[src/rtl/noc_packet_sink.sv]
// Local-port packet receiver: checks header/tail framing, drops and counts malformed
// flits, and buffers well-formed flits in a small FIFO drained through a valid/ready stream.
module noc_packet_sink #(
  parameter int          DATA_WIDTH = 32,
  parameter int          DEPTH      = 4,
  parameter logic [7:0]  LOCAL_ID   = 8'h00
) (
  input  logic                  noc_clk,
  input  logic                  noc_rst_n,
  input  logic                  receive_valid,
  output logic                  receive_ready,
  input  logic [DATA_WIDTH-1:0] receive_flit,
  input  logic                  receive_is_header,
  input  logic                  receive_is_tail,
  output logic                  out_valid,
  input  logic                  out_ready,
  output logic [DATA_WIDTH-1:0] out_flit,
  output logic                  out_is_header,
  output logic                  out_is_tail,
  output logic [15:0]           pkt_count,
  output logic [15:0]           err_count,
  output logic                  err_pulse
);

  localparam int AW = $clog2(DEPTH);

  typedef enum logic {IDLE, BODY} state_t;

  typedef struct packed {
    logic                  is_header;
    logic                  is_tail;
    logic [DATA_WIDTH-1:0] flit;
  } entry_t;

  state_t          state, state_next;
  entry_t          mem [DEPTH];
  entry_t          head;
  logic [AW-1:0]   wr_ptr, rd_ptr;
  logic [AW:0]     fifo_count;
  logic            acc, pop, push, pkt_inc, misroute;
  logic [1:0]      err_inc;

  function automatic logic [15:0] sat_add(input logic [15:0] cnt, input logic [1:0] inc);
    logic [16:0] sum;
    sum = {1'b0, cnt} + {15'b0, inc};
    return sum[16] ? 16'hFFFF : sum[15:0];
  endfunction

  assign receive_ready = (fifo_count != (AW+1)'(DEPTH));
  assign out_valid     = (fifo_count != '0);
  assign acc           = receive_valid & receive_ready;
  assign pop           = out_valid & out_ready;
  assign misroute      = (receive_flit[DATA_WIDTH-1 -: 8] != LOCAL_ID);

  // Head is gated so a drained or freshly reset FIFO presents all-zero outputs.
  assign head          = mem[rd_ptr];
  assign out_flit      = out_valid ? head.flit      : '0;
  assign out_is_header = out_valid ? head.is_header : 1'b0;
  assign out_is_tail   = out_valid ? head.is_tail   : 1'b0;

  always_comb begin
    // NOTE: every output of this block gets a default first so no path leaves one unassigned (no latches).
    state_next = state;
    push       = 1'b0;
    pkt_inc    = 1'b0;
    err_inc    = 2'd0;
    if (acc) begin
      if (receive_is_header) begin
        // A header inside a packet truncates it; the header still starts a new packet.
        push       = 1'b1;
        err_inc    = {1'b0, state == BODY} + {1'b0, misroute};
        pkt_inc    = receive_is_tail;
        state_next = receive_is_tail ? IDLE : BODY;
      end else if (state == BODY) begin
        push    = 1'b1;
        pkt_inc = receive_is_tail;
        if (receive_is_tail) state_next = IDLE;
      end else begin
        err_inc = 2'd1;
      end
    end
  end

  always_ff @(posedge noc_clk or negedge noc_rst_n) begin
    // NOTE: state registers use non-blocking assignments so every flop samples pre-edge values.
    if (!noc_rst_n) begin
      state      <= IDLE;
      wr_ptr     <= '0;
      rd_ptr     <= '0;
      fifo_count <= '0;
      pkt_count  <= '0;
      err_count  <= '0;
      err_pulse  <= 1'b0;
    end else begin
      state     <= state_next;
      pkt_count <= sat_add(pkt_count, {1'b0, pkt_inc});
      err_count <= sat_add(err_count, err_inc);
      err_pulse <= (err_inc != 2'd0);
      if (push) wr_ptr <= wr_ptr + 1'b1;
      if (pop)  rd_ptr <= rd_ptr + 1'b1;
      case ({push, pop})
        2'b10:   fifo_count <= fifo_count + 1'b1;
        2'b01:   fifo_count <= fifo_count - 1'b1;
        default: fifo_count <= fifo_count;
      endcase
    end
  end

  // NOTE: storage is deliberately not reset; an empty count plus the output gating hides stale entries.
  always_ff @(posedge noc_clk) begin
    if (push) mem[wr_ptr] <= '{is_header: receive_is_header, is_tail: receive_is_tail, flit: receive_flit};
  end

endmodule

[config.mk]
export PLATFORM = asap7
export DESIGN_NAME = noc_packet_sink
export DESIGN_NICKNAME = d
export VERILOG_FILES = /design/src/rtl/noc_packet_sink.sv
export SDC_FILE = /design/constraint.sdc
export NUM_CORES = 1
export LEC_CHECK = 0
export BUFFER_PORTS_ARGS = -buffer_cell BUFx2_ASAP7_75t_R
export CORE_ASPECT_RATIO = 1.1
export CORE_MARGIN = 1
export CORE_UTILIZATION = 64
export CORNER = TC
export CTS_CLUSTER_DIAMETER = 10
export CTS_CLUSTER_SIZE = 28
export DETAILED_ROUTE_END_ITERATION = 6
export MAX_ROUTING_LAYER = M5
export PLACE_DENSITY = 0.95
export SYNTH_ARGS = -nofsm -noshare
export SYNTH_HDL_FRONTEND = slang
export SYNTH_SLANG_ARGS = --single-unit
[constraint.sdc]
# times in ps, capacitances in fF
create_clock -name noc_clk -period 825 [get_ports noc_clk]
set_clock_uncertainty 20 [all_clocks]
set_input_delay 41.25 -clock noc_clk [delete_from_list [all_inputs] [get_ports noc_clk]]
set_output_delay 41.25 -clock noc_clk [all_outputs]
set_load 1 [all_outputs]
== Yosys cells after proc, flatten, opt, wreduce, memory -nomap -nowiden ==
Memory sizes are Yosys's and may differ from the RTL's.
Index checks and enable logic that the tools add are counted.

* Shifts and indexed selects: 0
* Add/subtract/negate cells: 7
* Eq/ne operators: 3
* Bitwise gates (word level): 2
* Multipliers: 0
* Order comparisons: 0
* Div/mod/pow operators: 0
* Muxes and demuxes: 20
* Reductions and logical operators: 4

{| class="wikitable"
|+ Operators by type and width
! operator !! count
|-
| two-way mux 16 bit || 2
|-
| two-way mux 32 bit || 1
|-
| adder 16 x 1 -> 17 bit || 1
|-
| adder 16 x 2 -> 17 bit || 1
|-
| two-way mux 1 bit || 14
|-
| nonzero test 8 bit || 1
|-
| case mux 3 bit (2 select lines) || 1
|-
| adder 2 x 1 -> 2 bit (second input constant) || 2
|-
| two-way mux 2 bit || 2
|-
| nonzero test 2 bit || 2
|-
| adder 3 x 1 -> 3 bit (second input constant) || 1
|-
| != test 3 bit (second input constant) || 1
|-
| nonzero test 3 bit || 1
|-
| subtractor 3 x 1 -> 3 bit (second input constant) || 1
|-
| adder 1 x 1 -> 2 bit || 1
|-
| bitwise AND 1 bit || 2
|-
| equality test 2 x 1 -> 1 bit (second input constant) || 1
|-
| equality test 2 bit (second input constant) || 1
|}

* Memory bits (read-only): 0
* Memories kept: 1
* Output and inout port bits: 69
* Input bits: 38
* Logic and storage cells: 44
* Memory bits (writable): 136
* Bits in registers: 41
* Latch bits: 0

{| class="wikitable"
|+ Memories
! memory !! depth !! width !! read ports !! clocked after Yosys merged registers in !! wr ports !! RTL line !! source
|-
| mem || 4 || 34 || 1 || 0 || 1 || 36 || <nowiki>entry_t mem [DEPTH];</nowiki>
|}

== Logic depth before layout (Yosys ltp) ==
Gate-level depths: netlist of the first run.

* Depth in word-level cells: 6
* Depth in mapped cells: 11
* Depth with buffers taken out: 11

== Worst setup path before layout of the first run ==
No wires, ideal clock.

* Kind: input-to-reg
* Start: in receive_flit[25]
* End: reg err_count[14]
* Stages on the path: 11
* Setup slack: 376.3 ps
* Arrival time: 409.9 ps
* Data required time: 786.2 ps
* Path buffers: 0
* Library setup time: 18.8 ps
* Cell sequence: OR4x1 -> OR3x1 -> XNOR2x2 -> OR3x1 -> INVx1 -> FAx1 -> OR5x1 -> OR3x1 -> OR3x1 -> NAND2x1 -> OA21x2

* Longest elaborated chain between the ends: 6

{| class="wikitable"
|+ Ends and longest elaborated chain
! what !! RTL line !! source
|-
| from (decl) || 12 || <nowiki>input logic [DATA_WIDTH-1:0] receive_flit,</nowiki>
|-
| nonzero test 8 bit || 53 || <nowiki>assign misroute = (receive_flit[DATA_WIDTH-1 -: 8] != LOCAL_ID);</nowiki>
|-
| adder 1 x 1 -> 2 bit || 71 || <nowiki>err_inc = {1'b0, state == BODY} + {1'b0, misroute};</nowiki>
|-
| two-way mux 2 bit || 68 || <nowiki>if (receive_is_header) begin</nowiki>
|-
| two-way mux 2 bit || 67 || <nowiki>if (acc) begin</nowiki>
|-
| adder 16 x 2 -> 17 bit || 45 || <nowiki>sum = {1'b0, cnt} + {15'b0, inc};</nowiki>
|-
| two-way mux 16 bit || 46 || <nowiki>return sum[16] ? 16'hFFFF : sum[15:0];</nowiki>
|-
| to (signal assigned) || 97 || <nowiki>err_count <= sat_add(err_count, err_inc);</nowiki>
|-
| to (decl) || 21 || <nowiki>output logic [15:0] err_count,</nowiki>
|}

Every way passes these cells.
A chain may end at the register's enable or synchronous reset.

== Worst setup path after layout of the first run ==
* Start: reg fifo_count[0]
* End: mem mem[2][7] (netlist bit)

* Longest elaborated chain between the ends: 5

{| class="wikitable"
|+ Ends and longest elaborated chain
! what !! RTL line !! source
|-
| from (decl) || 39 || <nowiki>logic [AW:0] fifo_count;</nowiki>
|-
| from (signal assigned) || 102 || <nowiki>2'b10: fifo_count <= fifo_count + 1'b1;</nowiki>
|-
| from (signal assigned) || 103 || <nowiki>2'b01: fifo_count <= fifo_count - 1'b1;</nowiki>
|-
| from (signal assigned) || 104 || <nowiki>default: fifo_count <= fifo_count;</nowiki>
|-
| != test 3 bit || 49 || <nowiki>assign receive_ready = (fifo_count != (AW+1)'(DEPTH));</nowiki>
|-
| bitwise AND 1 bit || 51 || <nowiki>assign acc = receive_valid & receive_ready;</nowiki>
|-
| two-way mux 1 bit || 67 ||
|-
| two-way mux 1 bit || 111 || <nowiki>if (push) mem[wr_ptr] <= '{is_header: receive_is_header, is_tail: receive_is_tail, flit: receive_flit};</nowiki>
|-
| two-way mux 1 bit (not written as such) || 111 ||
|-
| to (decl) || 36 ||
|}

Every way passes these cells.

==> impl_metrics.csv, run 1 <==
group,metric,value,unit
floorplanning,ios,107,
power,power_frac_clock,16.9,%
routing,drtIter0Drc,203,
finish,drive_gt1_share,36.7,%
power,ir_drop,3700,uV
sta,setup_slack,328,ps
finish,multi_input_area,56.5,um2
logic_synthesis,yosys.cell_types.count,31,
power,p_leak,0.115,uW
power,swShare,33.2,%
global_routing,grt_util_m4,3.10,%
power,p_switching,514,uW
logic_synthesis,seq_area_frac_synth,45.4,%
sta,fin_setup_tns,0,ps
global_routing,top_usage_layer,"M3",
logic_synthesis,ys_warn_count,1,
routing,drc,0,
critical_path,cp.required,885,ps
critical_path,cp_slowest_cell,"AND3x1",
power,p_comb_share,45.3,%
finish,fill_cells,762,
logic_synthesis,synthCells,937,
critical_path,cp_max_fo,44,
sta,period_minus_slack,497,ps
critical_path,arrival,557,ps
critical_path,cp-end-kind,"flip-flop",
critical_path,worst_setup_path_start_kind,"flip-flop",
power,seq_power_share,37.8,%
critical_path,path_cells,"AND2x4 > AOI221x1 > AND3x1 > BUFx3 > NOR2x1 > AO21x1 > BUFx2",
finish,layout_commonest_cell,"BUFx2",
logic_synthesis,synth-seq-cells,177,
clock_tree,clk_path_buf_depth,2,
finish,final_nets,1229,
finish,synthToLayoutAreaGrowth,21.3,%
floorplanning,die_area,249,um2
sta,worst_pin_slew,246,ps
routing,wire_per_inst,1.82,um
clock_tree,insertion_delay,86,ps
sta,hold_viol,0,
routing,ant_nets,0,
placement,placed_area,130,um2
placement,post-place-cells,1136,
critical_path,crit_path_max_incr_delay,127,ps
floorplanning,die_h,16.5,um
clock_tree,h-tree-depth,4,
critical_path,crit_type,"reg -> reg",
logic_synthesis,syn_area_per_cell,0.130,um2
sta,slew_headroom,23.1,%
floorplanning,die_w,15.1,um
floorplanning,coreArea,187,um2
power,p_per_area,10500,mW/mm2
floorplanning,start_util,65.0,%
global_routing,grtUsagem2,25.1,%
job,cap_violations,0,
routing,vias,9018,
clock_tree,cts_hold_buffers,139,
routing,viasPerCell,6.89,
finish,antennaDiodeCount,0,
placement,port_buffers,106,
power,p_int,1040,uW
routing,dr.pass1.iters,4,
finish,final_cell_mix,"BUFx2 (247), AO21x1 (146), NOR2x1 (142), DFFHQNx1 (136), INVx1 (110)",
clock_tree,cts-root-buf,"BUFx4",
finish,seq_area,55.2,um2
sta,setup_viol,0,
placement,dp_slack,305,ps
global_routing,grtUsagem3,26.4,%
sta,fmax,2010,MHz
finish,stdcell_area,147,um2
hold_path,hp-class,"in -> reg",
clock_tree,tritoncts,"built",
sta,min_period_over_period,60.3,%
routing,drt-total-wl,2.38,mm
placement,place_hpwl,1.35,mm
clock_tree,post_cts_resized,0,
logic_synthesis,syn_area,121,um2
clock_tree,clkTransAtPathRegs,19,ps
global_routing,grt_pass1_wl,3.91,mm
sta,slew_viol_final,0,
clock_tree,clock_sinks,177,
placement,place_congestion,0.577,
floorplanning,rows,53,
sta,rsz0062_at_grt,"false",
global_routing,grt_overflow,0,
global_routing,grt_usage,15.5,%
clock_tree,cts_made_buffers,17,
finish,fin_cells,1309,
global_routing,grt_start_max_net_pins,91,
outcome,status,"completed",
clock_tree,cts_setup_buffers,0,
global_routing,grt_pass1_vias,8657,
-- sequential cells by signal, summed over array words and instances (netlist names) --
register / cells
pkt_count: 16
rd_ptr: 2
fifo_count: 3
mem: 136
wr_ptr: 2
err_count: 16
state: 1
err_pulse: 1
-- power groups by stage --
stage / combinational [uW] / sequential, uW / clock, uW
after global placement: 648 / 588 / 0
after CTS: 695 / 584 / 263
after detailed placement: 654 / 591 / 0
after global routing: 737 / 593 / 270
after floorplan: 545 / 581 / 0
final: 703 / 586 / 262
-- final timing paths --
path	start	to	slack, ps	cells after the start
min reg2reg	err_count[15]$_DFF_PN0_	err_count[15]$_DFF_PN0_	45	1
max	fifo_count[0]$_DFFE_PN0P_	mem[2][7]$_DFFE_PP_	328	7
min	receive_valid	state$_DFFE_PN0P_	8	5
min in group asynchronous	noc_rst_n	pkt_count[14]$_DFF_PN0_	9	4
max in group asynchronous	noc_rst_n	err_count[0]$_DFF_PN0_	725	4
max reg2reg	fifo_count[0]$_DFFE_PN0P_	mem[2][7]$_DFFE_PP_	328	7
-- cell usage after synthesis (all sizes together) --
master,number,share of area [%]
OR3,17,1.2
AOI21,2,0.19
OR5,7,0.67
NOR3,1,0.24
DFFASRHQN,41,13
XNOR2,11,1.5
XOR2,2,0.26
OR2,14,1.2
AND4,1,0.084
DFFHQN,136,33
OA211,68,6.5
AO221,2,0.24
NAND2,88,6.3
INV,111,4.0
NOR2,142,10
OA21,44,3.7
TIEHI,1,0.036
OR4,13,1.1
AO21,153,11
OAI21,8,0.77
AND3,6,0.43
FA,1,0.17
AOI221,1,0.17
AND2,5,0.41
BUF,62,4.0
-- metrics by stage --
step                      hold slack, ps  total power (uW)  utilization [%]
after global placement              44.2              1240             69.5
after detailed placement            46.6              1250             69.5
after CTS                          0.495              1540             78.7
after global routing                4.55              1600             78.8
final                               8.47              1550             78.8
after floorplan                   0.0873              1130                -
-- critical path, delay by kind of cell, from the launching register on --
family                 cells  cell delay (ps)
AND/OR/NAND/NOR            3              190
buffers and inverters      2              118
flip-flops                 1               76
AO/OA/AOI/OAI              2               70
-- cell type report --
class                      count  area share, %
inverter                     111           3.32
clock buffer                  24           4.05
tie                           41           1.22
sequential                   177           37.5
timing repair buffer         256           12.8
multi-input combinational    586           38.4
clock inverter                 8          0.693
tap                          106           2.10
-- cells by family (layout without fill, tap and decap cells) --
logic type | Yosys count | count (layout) | synth area share, %
xor gates and xnor gates | 13 | 13 | 1.72
and+or+nand+nor | 294 | 294 | 21.9
buffers and inverters | 173 | 399 | 8.02
adders and majority gates | 1 | 1 | 0.168
DFF | 177 | 177 | 45.4
AOI/OAI and AO/OA | 278 | 278 | 22.7
other | 1 | 41 | 0.0360
-- per-layer routing --
| metal | up-vias | wire length [um] |
|---|---|---|
| M4 | 91 | 264 |
| M3 | 607 | 1240 |
| M5 | 0 | 80 |
| M6 | 0 | 0 |
| M1 | 3535 | - |
| M7 | - | 0 |
| M2 | 4785 | 793 |
(Power assumes the default switching activity.)
==> run 2: changes to the inputs <==
--- a/config.mk
+++ b/config.mk
@@ -8,13 +8,13 @@
 export BUFFER_PORTS_ARGS = -buffer_cell BUFx2_ASAP7_75t_R
 export CORE_ASPECT_RATIO = 1.1
 export CORE_MARGIN = 1
-export CORE_UTILIZATION = 64
+export CORE_UTILIZATION = 59
 export CORNER = TC
 export CTS_CLUSTER_DIAMETER = 10
 export CTS_CLUSTER_SIZE = 28
 export DETAILED_ROUTE_END_ITERATION = 6
 export MAX_ROUTING_LAYER = M5
-export PLACE_DENSITY = 0.95
+export PLACE_DENSITY = 0.92
 export SYNTH_ARGS = -nofsm -noshare
 export SYNTH_HDL_FRONTEND = slang
 export SYNTH_SLANG_ARGS = --single-unit
==> constraint.sdc (replaced) <==
# times in ps, capacitances in fF
create_clock -name noc_clk -period 509 [get_ports noc_clk]
set_clock_uncertainty 20 [all_clocks]
set_input_delay 25.45 -clock noc_clk [delete_from_list [all_inputs] [get_ports noc_clk]]
set_output_delay 25.45 -clock noc_clk [all_outputs]
set_load 1 [all_outputs]
==> run 2 against run 1 <==
  * Hold slack worse by 4.4 ps
  * Core utilization decreased by 5.1 points
  * Die area is 7.4% higher
  * Count of clock-buffer cells in the layout decreased by 3
  * Wire length grew 0.80%
  * Critical path type unchanged
  * First-iteration DRC count up 26%
  * Via count down 0.37%
  * Cell count increased by 3.3%
==> impl_metrics.csv, run 2 (synthesis results as in run 1) <==
group,metric,value,unit
floorplanning,die_area,267,um2
floorplanning,die_w,15.7,um
floorplanning,ios,107,
routing,ant_nets,0,
global_routing,grt_pass1_vias,8595,
clock_tree,h-tree-depth,4,
critical_path,crit_path_max_incr_delay,73,ps
power,p_total,2440,uW
sta,setup_viol,0,
routing,viasPerCell,6.65,
routing,drc,0,
global_routing,grt_usage,14.4,%
finish,fin_cells,1352,
finish,drive_gt1_share,38.7,%
outcome,status,"completed",
finish,top_regs,"mem (136), err_count (16), pkt_count (16)",
critical_path,crit_top_cell,"OR3x1",
clock_tree,clkTransAtPathRegs,17,ps
critical_path,worst_setup_path_start_kind,"flip-flop",
critical_path,path_cells,"AND2x4 > AO21x1 > OR3x1 > INVx1 > FAx1 > OR5x1 > OR3x1 > NOR2x1 > OR4x1 > OA21x2",
power,swShare,34.0,%
placement,port_buffers,106,
critical_path,cp.required,555,ps
placement,post-place-cells,1144,
sta,fin_setup_tns,0,ps
clock_tree,clock_sinks,177,
floorplanning,start_util,60.1,%
power,power_frac_clock,14.2,%
sta,slew_headroom,14.9,%
floorplanning,die_h,17.1,um
routing,wire_per_inst,1.78,um
routing,vias,8985,
sta,worst_pin_slew,272,ps
clock_tree,insertion_delay,85,ps
sta,min_period_over_period,93.6,%
power,seq_power_share,38.7,%
power,p_per_area,16400,mW/mm2
critical_path,arrival,522,ps
hold_path,hp-class,"in -> reg",
power,p_int,1610,uW
power,p_leak,0.115,uW
finish,layout_commonest_cell,"BUFx2",
finish,largest_reg_flops,136,
critical_path,worstPathBufferInverterCount,1,
global_routing,grt_overflow,0,
critical_path,cp_max_fo,13,
finish,regMostFlops,"mem",
job,cap_violations,0,
floorplanning,coreArea,202,um2
critical_path,cp_slowest_cell,"DFFASRHQNx1",
sta,rsz0062_at_grt,"false",
sta,slew_viol_final,0,
placement,place_congestion,0.585,
routing,drtIter0Drc,255,
sta,period_minus_slack,477,ps
critical_path,ff2ff_path_depth,10,
global_routing,grt_pass1_wl,3.90,mm
clock_tree,cts_setup_buffers,0,
floorplanning,rows,55,
sta,hold_viol,0,
clock_tree,clk_path_buf_depth,2,
critical_path,worst-path-stages,10,
clock_tree,cts-root-buf,"BUFx4",
placement,place_hpwl,1.37,mm
clock_tree,cts_made_buffers,17,
global_routing,grt_start_max_net_pins,121,
routing,drt-total-wl,2.40,mm
sta,fmax,2100,MHz
finish,synthToLayoutAreaGrowth,22.5,%
power,p_switching,832,uW
critical_path,crit_type,"reg -> reg",
critical_path,crit_family,"simple AND/OR/NAND/NOR gates",
clock_tree,tritoncts,"built",
finish,antennaDiodeCount,0,
power,p_comb_share,47.1,%
hold_path,holdPathStages,5,
finish,final_cell_mix,"BUFx2 (282), AO21x1 (146), NOR2x1 (142), DFFHQNx1 (136), INVx1 (109)",
critical_path,cp-end-kind,"flip-flop",
finish,final_nets,1268,
power,ir_drop,5110,uV
routing,dr.pass1.iters,4,
==> run 2: cell count changes in the layout (fill, tap and decap cells not counted), sizes merged <==
| cell | before | now |
|---|---|---|
| BUF | 280 | 316 |
| INV | 118 | 121 |
==> run 2: timing repair <==
item	4_1_cts	5_1_grt
setup endpoints to repair	0	1
hold buffers	176	0
endpoints found under the hold margin	190	0
gates resized for setup	0	1
==> run 2: final timing paths <==
check,slack (ps),to,startpoint
max,32,err_count[13]$_DFF_PN0_,fifo_count[1]$_DFFE_PN0P_
min,4,mem[3][30]$_DFFE_PP_,receive_flit[30]
max reg2reg,32,err_count[13]$_DFF_PN0_,fifo_count[1]$_DFFE_PN0P_
min reg2reg,44,err_count[15]$_DFF_PN0_,err_count[15]$_DFF_PN0_
max in group asynchronous,409,err_count[2]$_DFF_PN0_,noc_rst_n
min in group asynchronous,17,pkt_count[10]$_DFF_PN0_,noc_rst_n
==> run 2: worst reg2reg max path: cells and delay by family, from the launching register on <==
kind                     cells  stage delay, ps
AND/OR/NAND/NOR              6             273
adder cells (fa/ha/maj)      1              22
buffers and inverters        1              15
flip-flops                   1              73
AO/OA/AOI/OAI                2              54
==> run 2: routing by layer <==
layer / vias up / GRT usage, % / wire length, um
M1: 3613 / - / -
M7: - / - / 0
M5: 0 / 2.69 / 71
M3: 518 / 25.0 / 1280
M4: 79 / 2.63 / 216
M6: 0 / - / 0
M2: 4775 / 23.2 / 828
==> run 2: per-stage QoR <==
stage,setup slack [ps],hold WS [ps],utilization [%],instance area (um2)
finish,32.3,4.06,73.7,149
global route,16.2,0.0427,73.7,149
CTS,19.8,0.0153,73.7,149
detailed placement,17.9,35.3,64.6,131
global placement,24.0,35.1,64.6,131
floorplan,68.3,-15.7,-,123
==> run 2: power groups by stage <==
stage               sequential [uW]  clock [uW]  combinational [uW]
finish                          946         347                1150
global route                    959         360                1210
CTS                             944         347                1140
detailed placement              957           0                1070
global placement                954           0                1060
floorplan                       941           0                 884
==> run 2: final cells by class <==
cell class	count	area [um2]
Clock buffer	21	4.16
Sequential cell	177	55.2
Multi-Input combinational cell	586	56.5
Inverter	111	4.90
Fill cell	857	53.2
Clock inverter	11	1.34
Timing Repair Buffer	295	21.8
Tap cell	110	3.21
Tie cell	41	1.79
==> run 3: changes to the inputs <==
--- a/config.mk
+++ b/config.mk
@@ -14,7 +14,7 @@
 export CTS_CLUSTER_SIZE = 28
 export DETAILED_ROUTE_END_ITERATION = 6
 export MAX_ROUTING_LAYER = M5
-export PLACE_DENSITY = 0.92
+export PLACE_DENSITY = 0.85
 export SYNTH_ARGS = -nofsm -noshare
 export SYNTH_HDL_FRONTEND = slang
 export SYNTH_SLANG_ARGS = --single-unit
==> constraint.sdc (replaced) <==
# times in ps, capacitances in fF
create_clock -name noc_clk -period 509 [get_ports noc_clk]
set_clock_uncertainty 20 [all_clocks]
set_input_delay 127.25 -clock noc_clk [delete_from_list [all_inputs] [get_ports noc_clk]]
set_output_delay 127.25 -clock noc_clk [all_outputs]
set_load 1 [all_outputs]
==> run 3 against run 2 <==
  * Critical path type is now reg -> out
  * Highest routed layer unchanged
  * Count of clock-buffer cells in the layout is 7 higher
  * Largest power group unchanged
  * Setup slack worse by 10 ps
  * Wire length is 13% lower
  * Design area is 7.0% lower
  * Sequential cell count stayed put
==> impl_metrics.csv, run 3 (synthesis results as in run 1) <==
group,metric,value,unit
clock_tree,cts_hold_buffers,0,
floorplanning,coreArea,202,um2
sta,hold_viol,0,
sta,slew_headroom,43.5,%
finish,synthToLayoutAreaGrowth,13.9,%
placement,port_buffers,106,
routing,viasPerCell,6.79,
power,p_per_area,17400,mW/mm2
routing,ant_nets,0,
clock_tree,cts_made_buffers,17,
hold_path,hp-class,"reg -> reg",
finish,regMostFlops,"mem",
critical_path,crit_type,"reg -> out",
routing,wl_m4,198,um
global_routing,grt_pass1_vias,7481,
clock_tree,cts-root-buf,"BUFx4",
floorplanning,die_w,15.7,um
critical_path,cp_max_fo,108,
sta,period_minus_slack,487,ps
finish,drive_gt1_share,29.6,%
finish,largest_reg_flops,136,
placement,place_hpwl,1.39,mm
floorplanning,die_h,17.1,um
critical_path,cp.required,362,ps
global_routing,grt_overflow,0,
critical_path,arrival,340,ps
finish,fill_cells,1077,
power,p_leak,0.107,uW
routing,wl_m2,766,um
floorplanning,rows,55,
routing,vias,8092,
finish,stdcell_area,138,um2
sta,min_period_over_period,95.7,%
sta,setup_viol,0,
sta,fin_setup_tns,0,ps
critical_path,path_cells,"BUFx6f > NAND2x1 > OA211x2 > OA21x2 > BUFx2",
power,p_total,2410,uW
clock_tree,h-tree-depth,4,
critical_path,worstPathBufferInverterCount,2,
global_routing,grt_pass1_wl,3.39,mm
clock_tree,clkTransAtPathRegs,17,ps
placement,placed_area,132,um2
job,cap_violations,0,
sta,slew_viol_final,0,
routing,route.m3.wl,1.06,mm
power,ir_drop,5100,uV
clock_tree,insertion_delay,84,ps
finish,layout_commonest_cell,"AO21x1",
critical_path,cp_slowest_cell,"BUFx6f",
finish,final_nets,1109,
critical_path,worst_setup_path_start_kind,"flip-flop",
critical_path,cp-end-kind,"primary output",
outcome,status,"completed",
finish,top_regs,"mem (136), err_count (16), pkt_count (16)",
clock_tree,post_cts_resized,0,
clock_tree,clock_sinks,177,
clock_tree,clk_path_buf_depth,2,
routing,drt-total-wl,2.10,mm
finish,multi_input_area,56.5,um2
placement,place_congestion,0.562,
finish,final_cell_mix,"AO21x1 (146), NOR2x1 (142), DFFHQNx1 (136), INVx1 (110), BUFx2 (108)",
sta,fin_hold_ws,46.7,ps
finish,antennaDiodeCount,0,
sta,fmax,2050,MHz
routing,drtIter0Drc,199,
routing,drc,0,
critical_path,crit_family,"buffers and inverters",
routing,wire_per_inst,1.76,um
clock_tree,cts_setup_buffers,0,
routing,dr.pass1.iters,3,
floorplanning,start_util,60.1,%
critical_path,reg2reg_slack,69,ps
floorplanning,die_area,267,um2
clock_tree,tritoncts,"built",
floorplanning,ios,107,
global_routing,grt_usage,12.7,%
sta,rsz0062_at_grt,"false",
global_routing,grt_start_max_net_pins,109,
sta,worst_pin_slew,181,ps
critical_path,crit_path_max_incr_delay,74,ps
finish,seq_area,55.2,um2
==> run 3: cell types whose count changed in the layout (fill, tap and decap cells not counted), moves of 2 or more <==
cell | before | now
BUFx3 | 12 | 27
BUFx2 | 282 | 108
BUFx24 | 1 | 4
BUFx6f | 1 | 3
BUFx10 | 16 | 18
INVx6 | 4 | 0
INVx5 | 4 | 1
==> run 3: stage by stage <==
stage | utilization, % | cells | setup slack (ps)
global route | 68.5 | 1192 | 4.47
detailed placement | 65.4 | 1161 | -39.6
finish | 68.5 | 1192 | 22.0
CTS | 68.5 | 1192 | 21.7
floorplan | - | 977 | -25.5
global placement | 65.4 | 1161 | -36.5
==> run 3: power by group <==
group | switching, uW | internal (uW)
combinational | 462 | 609
clock | 150 | 249
sequential | 172 | 772
==> run 3: area by class of cell <==
| class | instances | area share (%) |
|---|---|---|
| Clock inverter | 3 | 0.179 |
| Tap cell | 110 | 2.32 |
| Multi-Input combinational cell | 586 | 40.8 |
| Inverter | 111 | 3.53 |
| Timing Repair Buffer | 136 | 7.61 |
| Tie cell | 41 | 1.30 |
| Clock buffer | 28 | 4.35 |
| Sequential cell | 177 | 39.9 |
==> run 3: final timing paths <==
check,from,endpoint,cells past startpoint
setup / recovery,rd_ptr[1]$_DFFE_PN0P_,out_flit[24],5
hold / removal,err_count[15]$_DFF_PN0_,err_count[15]$_DFF_PN0_,1
setup reg to reg,fifo_count[0]$_DFFE_PN0P_,err_count[14]$_DFF_PN0_,10
hold reg to reg,err_count[15]$_DFF_PN0_,err_count[15]$_DFF_PN0_,1
max in group asynchronous,noc_rst_n,fifo_count[2]$_DFFE_PN0P_,1
min in group asynchronous,noc_rst_n,pkt_count[2]$_DFF_PN0_,1
==> run 3: worst reg2reg max path: stages, from the launching register on <==
cell and delay (ps):
DFFASRHQNx1 76, AND2x4 34, AO21x1 33, OR3x1 37, INVx1 15, FAx1 22
OR5x1 55, OR3x1 48, OR3x1 44, NAND2x1 16, OA21x2 24
==> run 3: per-layer routing <==
layer / part of all wire (%) / up-vias / global-route usage (%)
M7: 0 / - / -
M6: 0 / 0 / -
M5: 3.4 / 0 / 3.22
M4: 9.4 / 67 / 2.45
M3: 51 / 421 / 20.3
M2: 36 / 4310 / 21.4
M1: - / 3294 / -
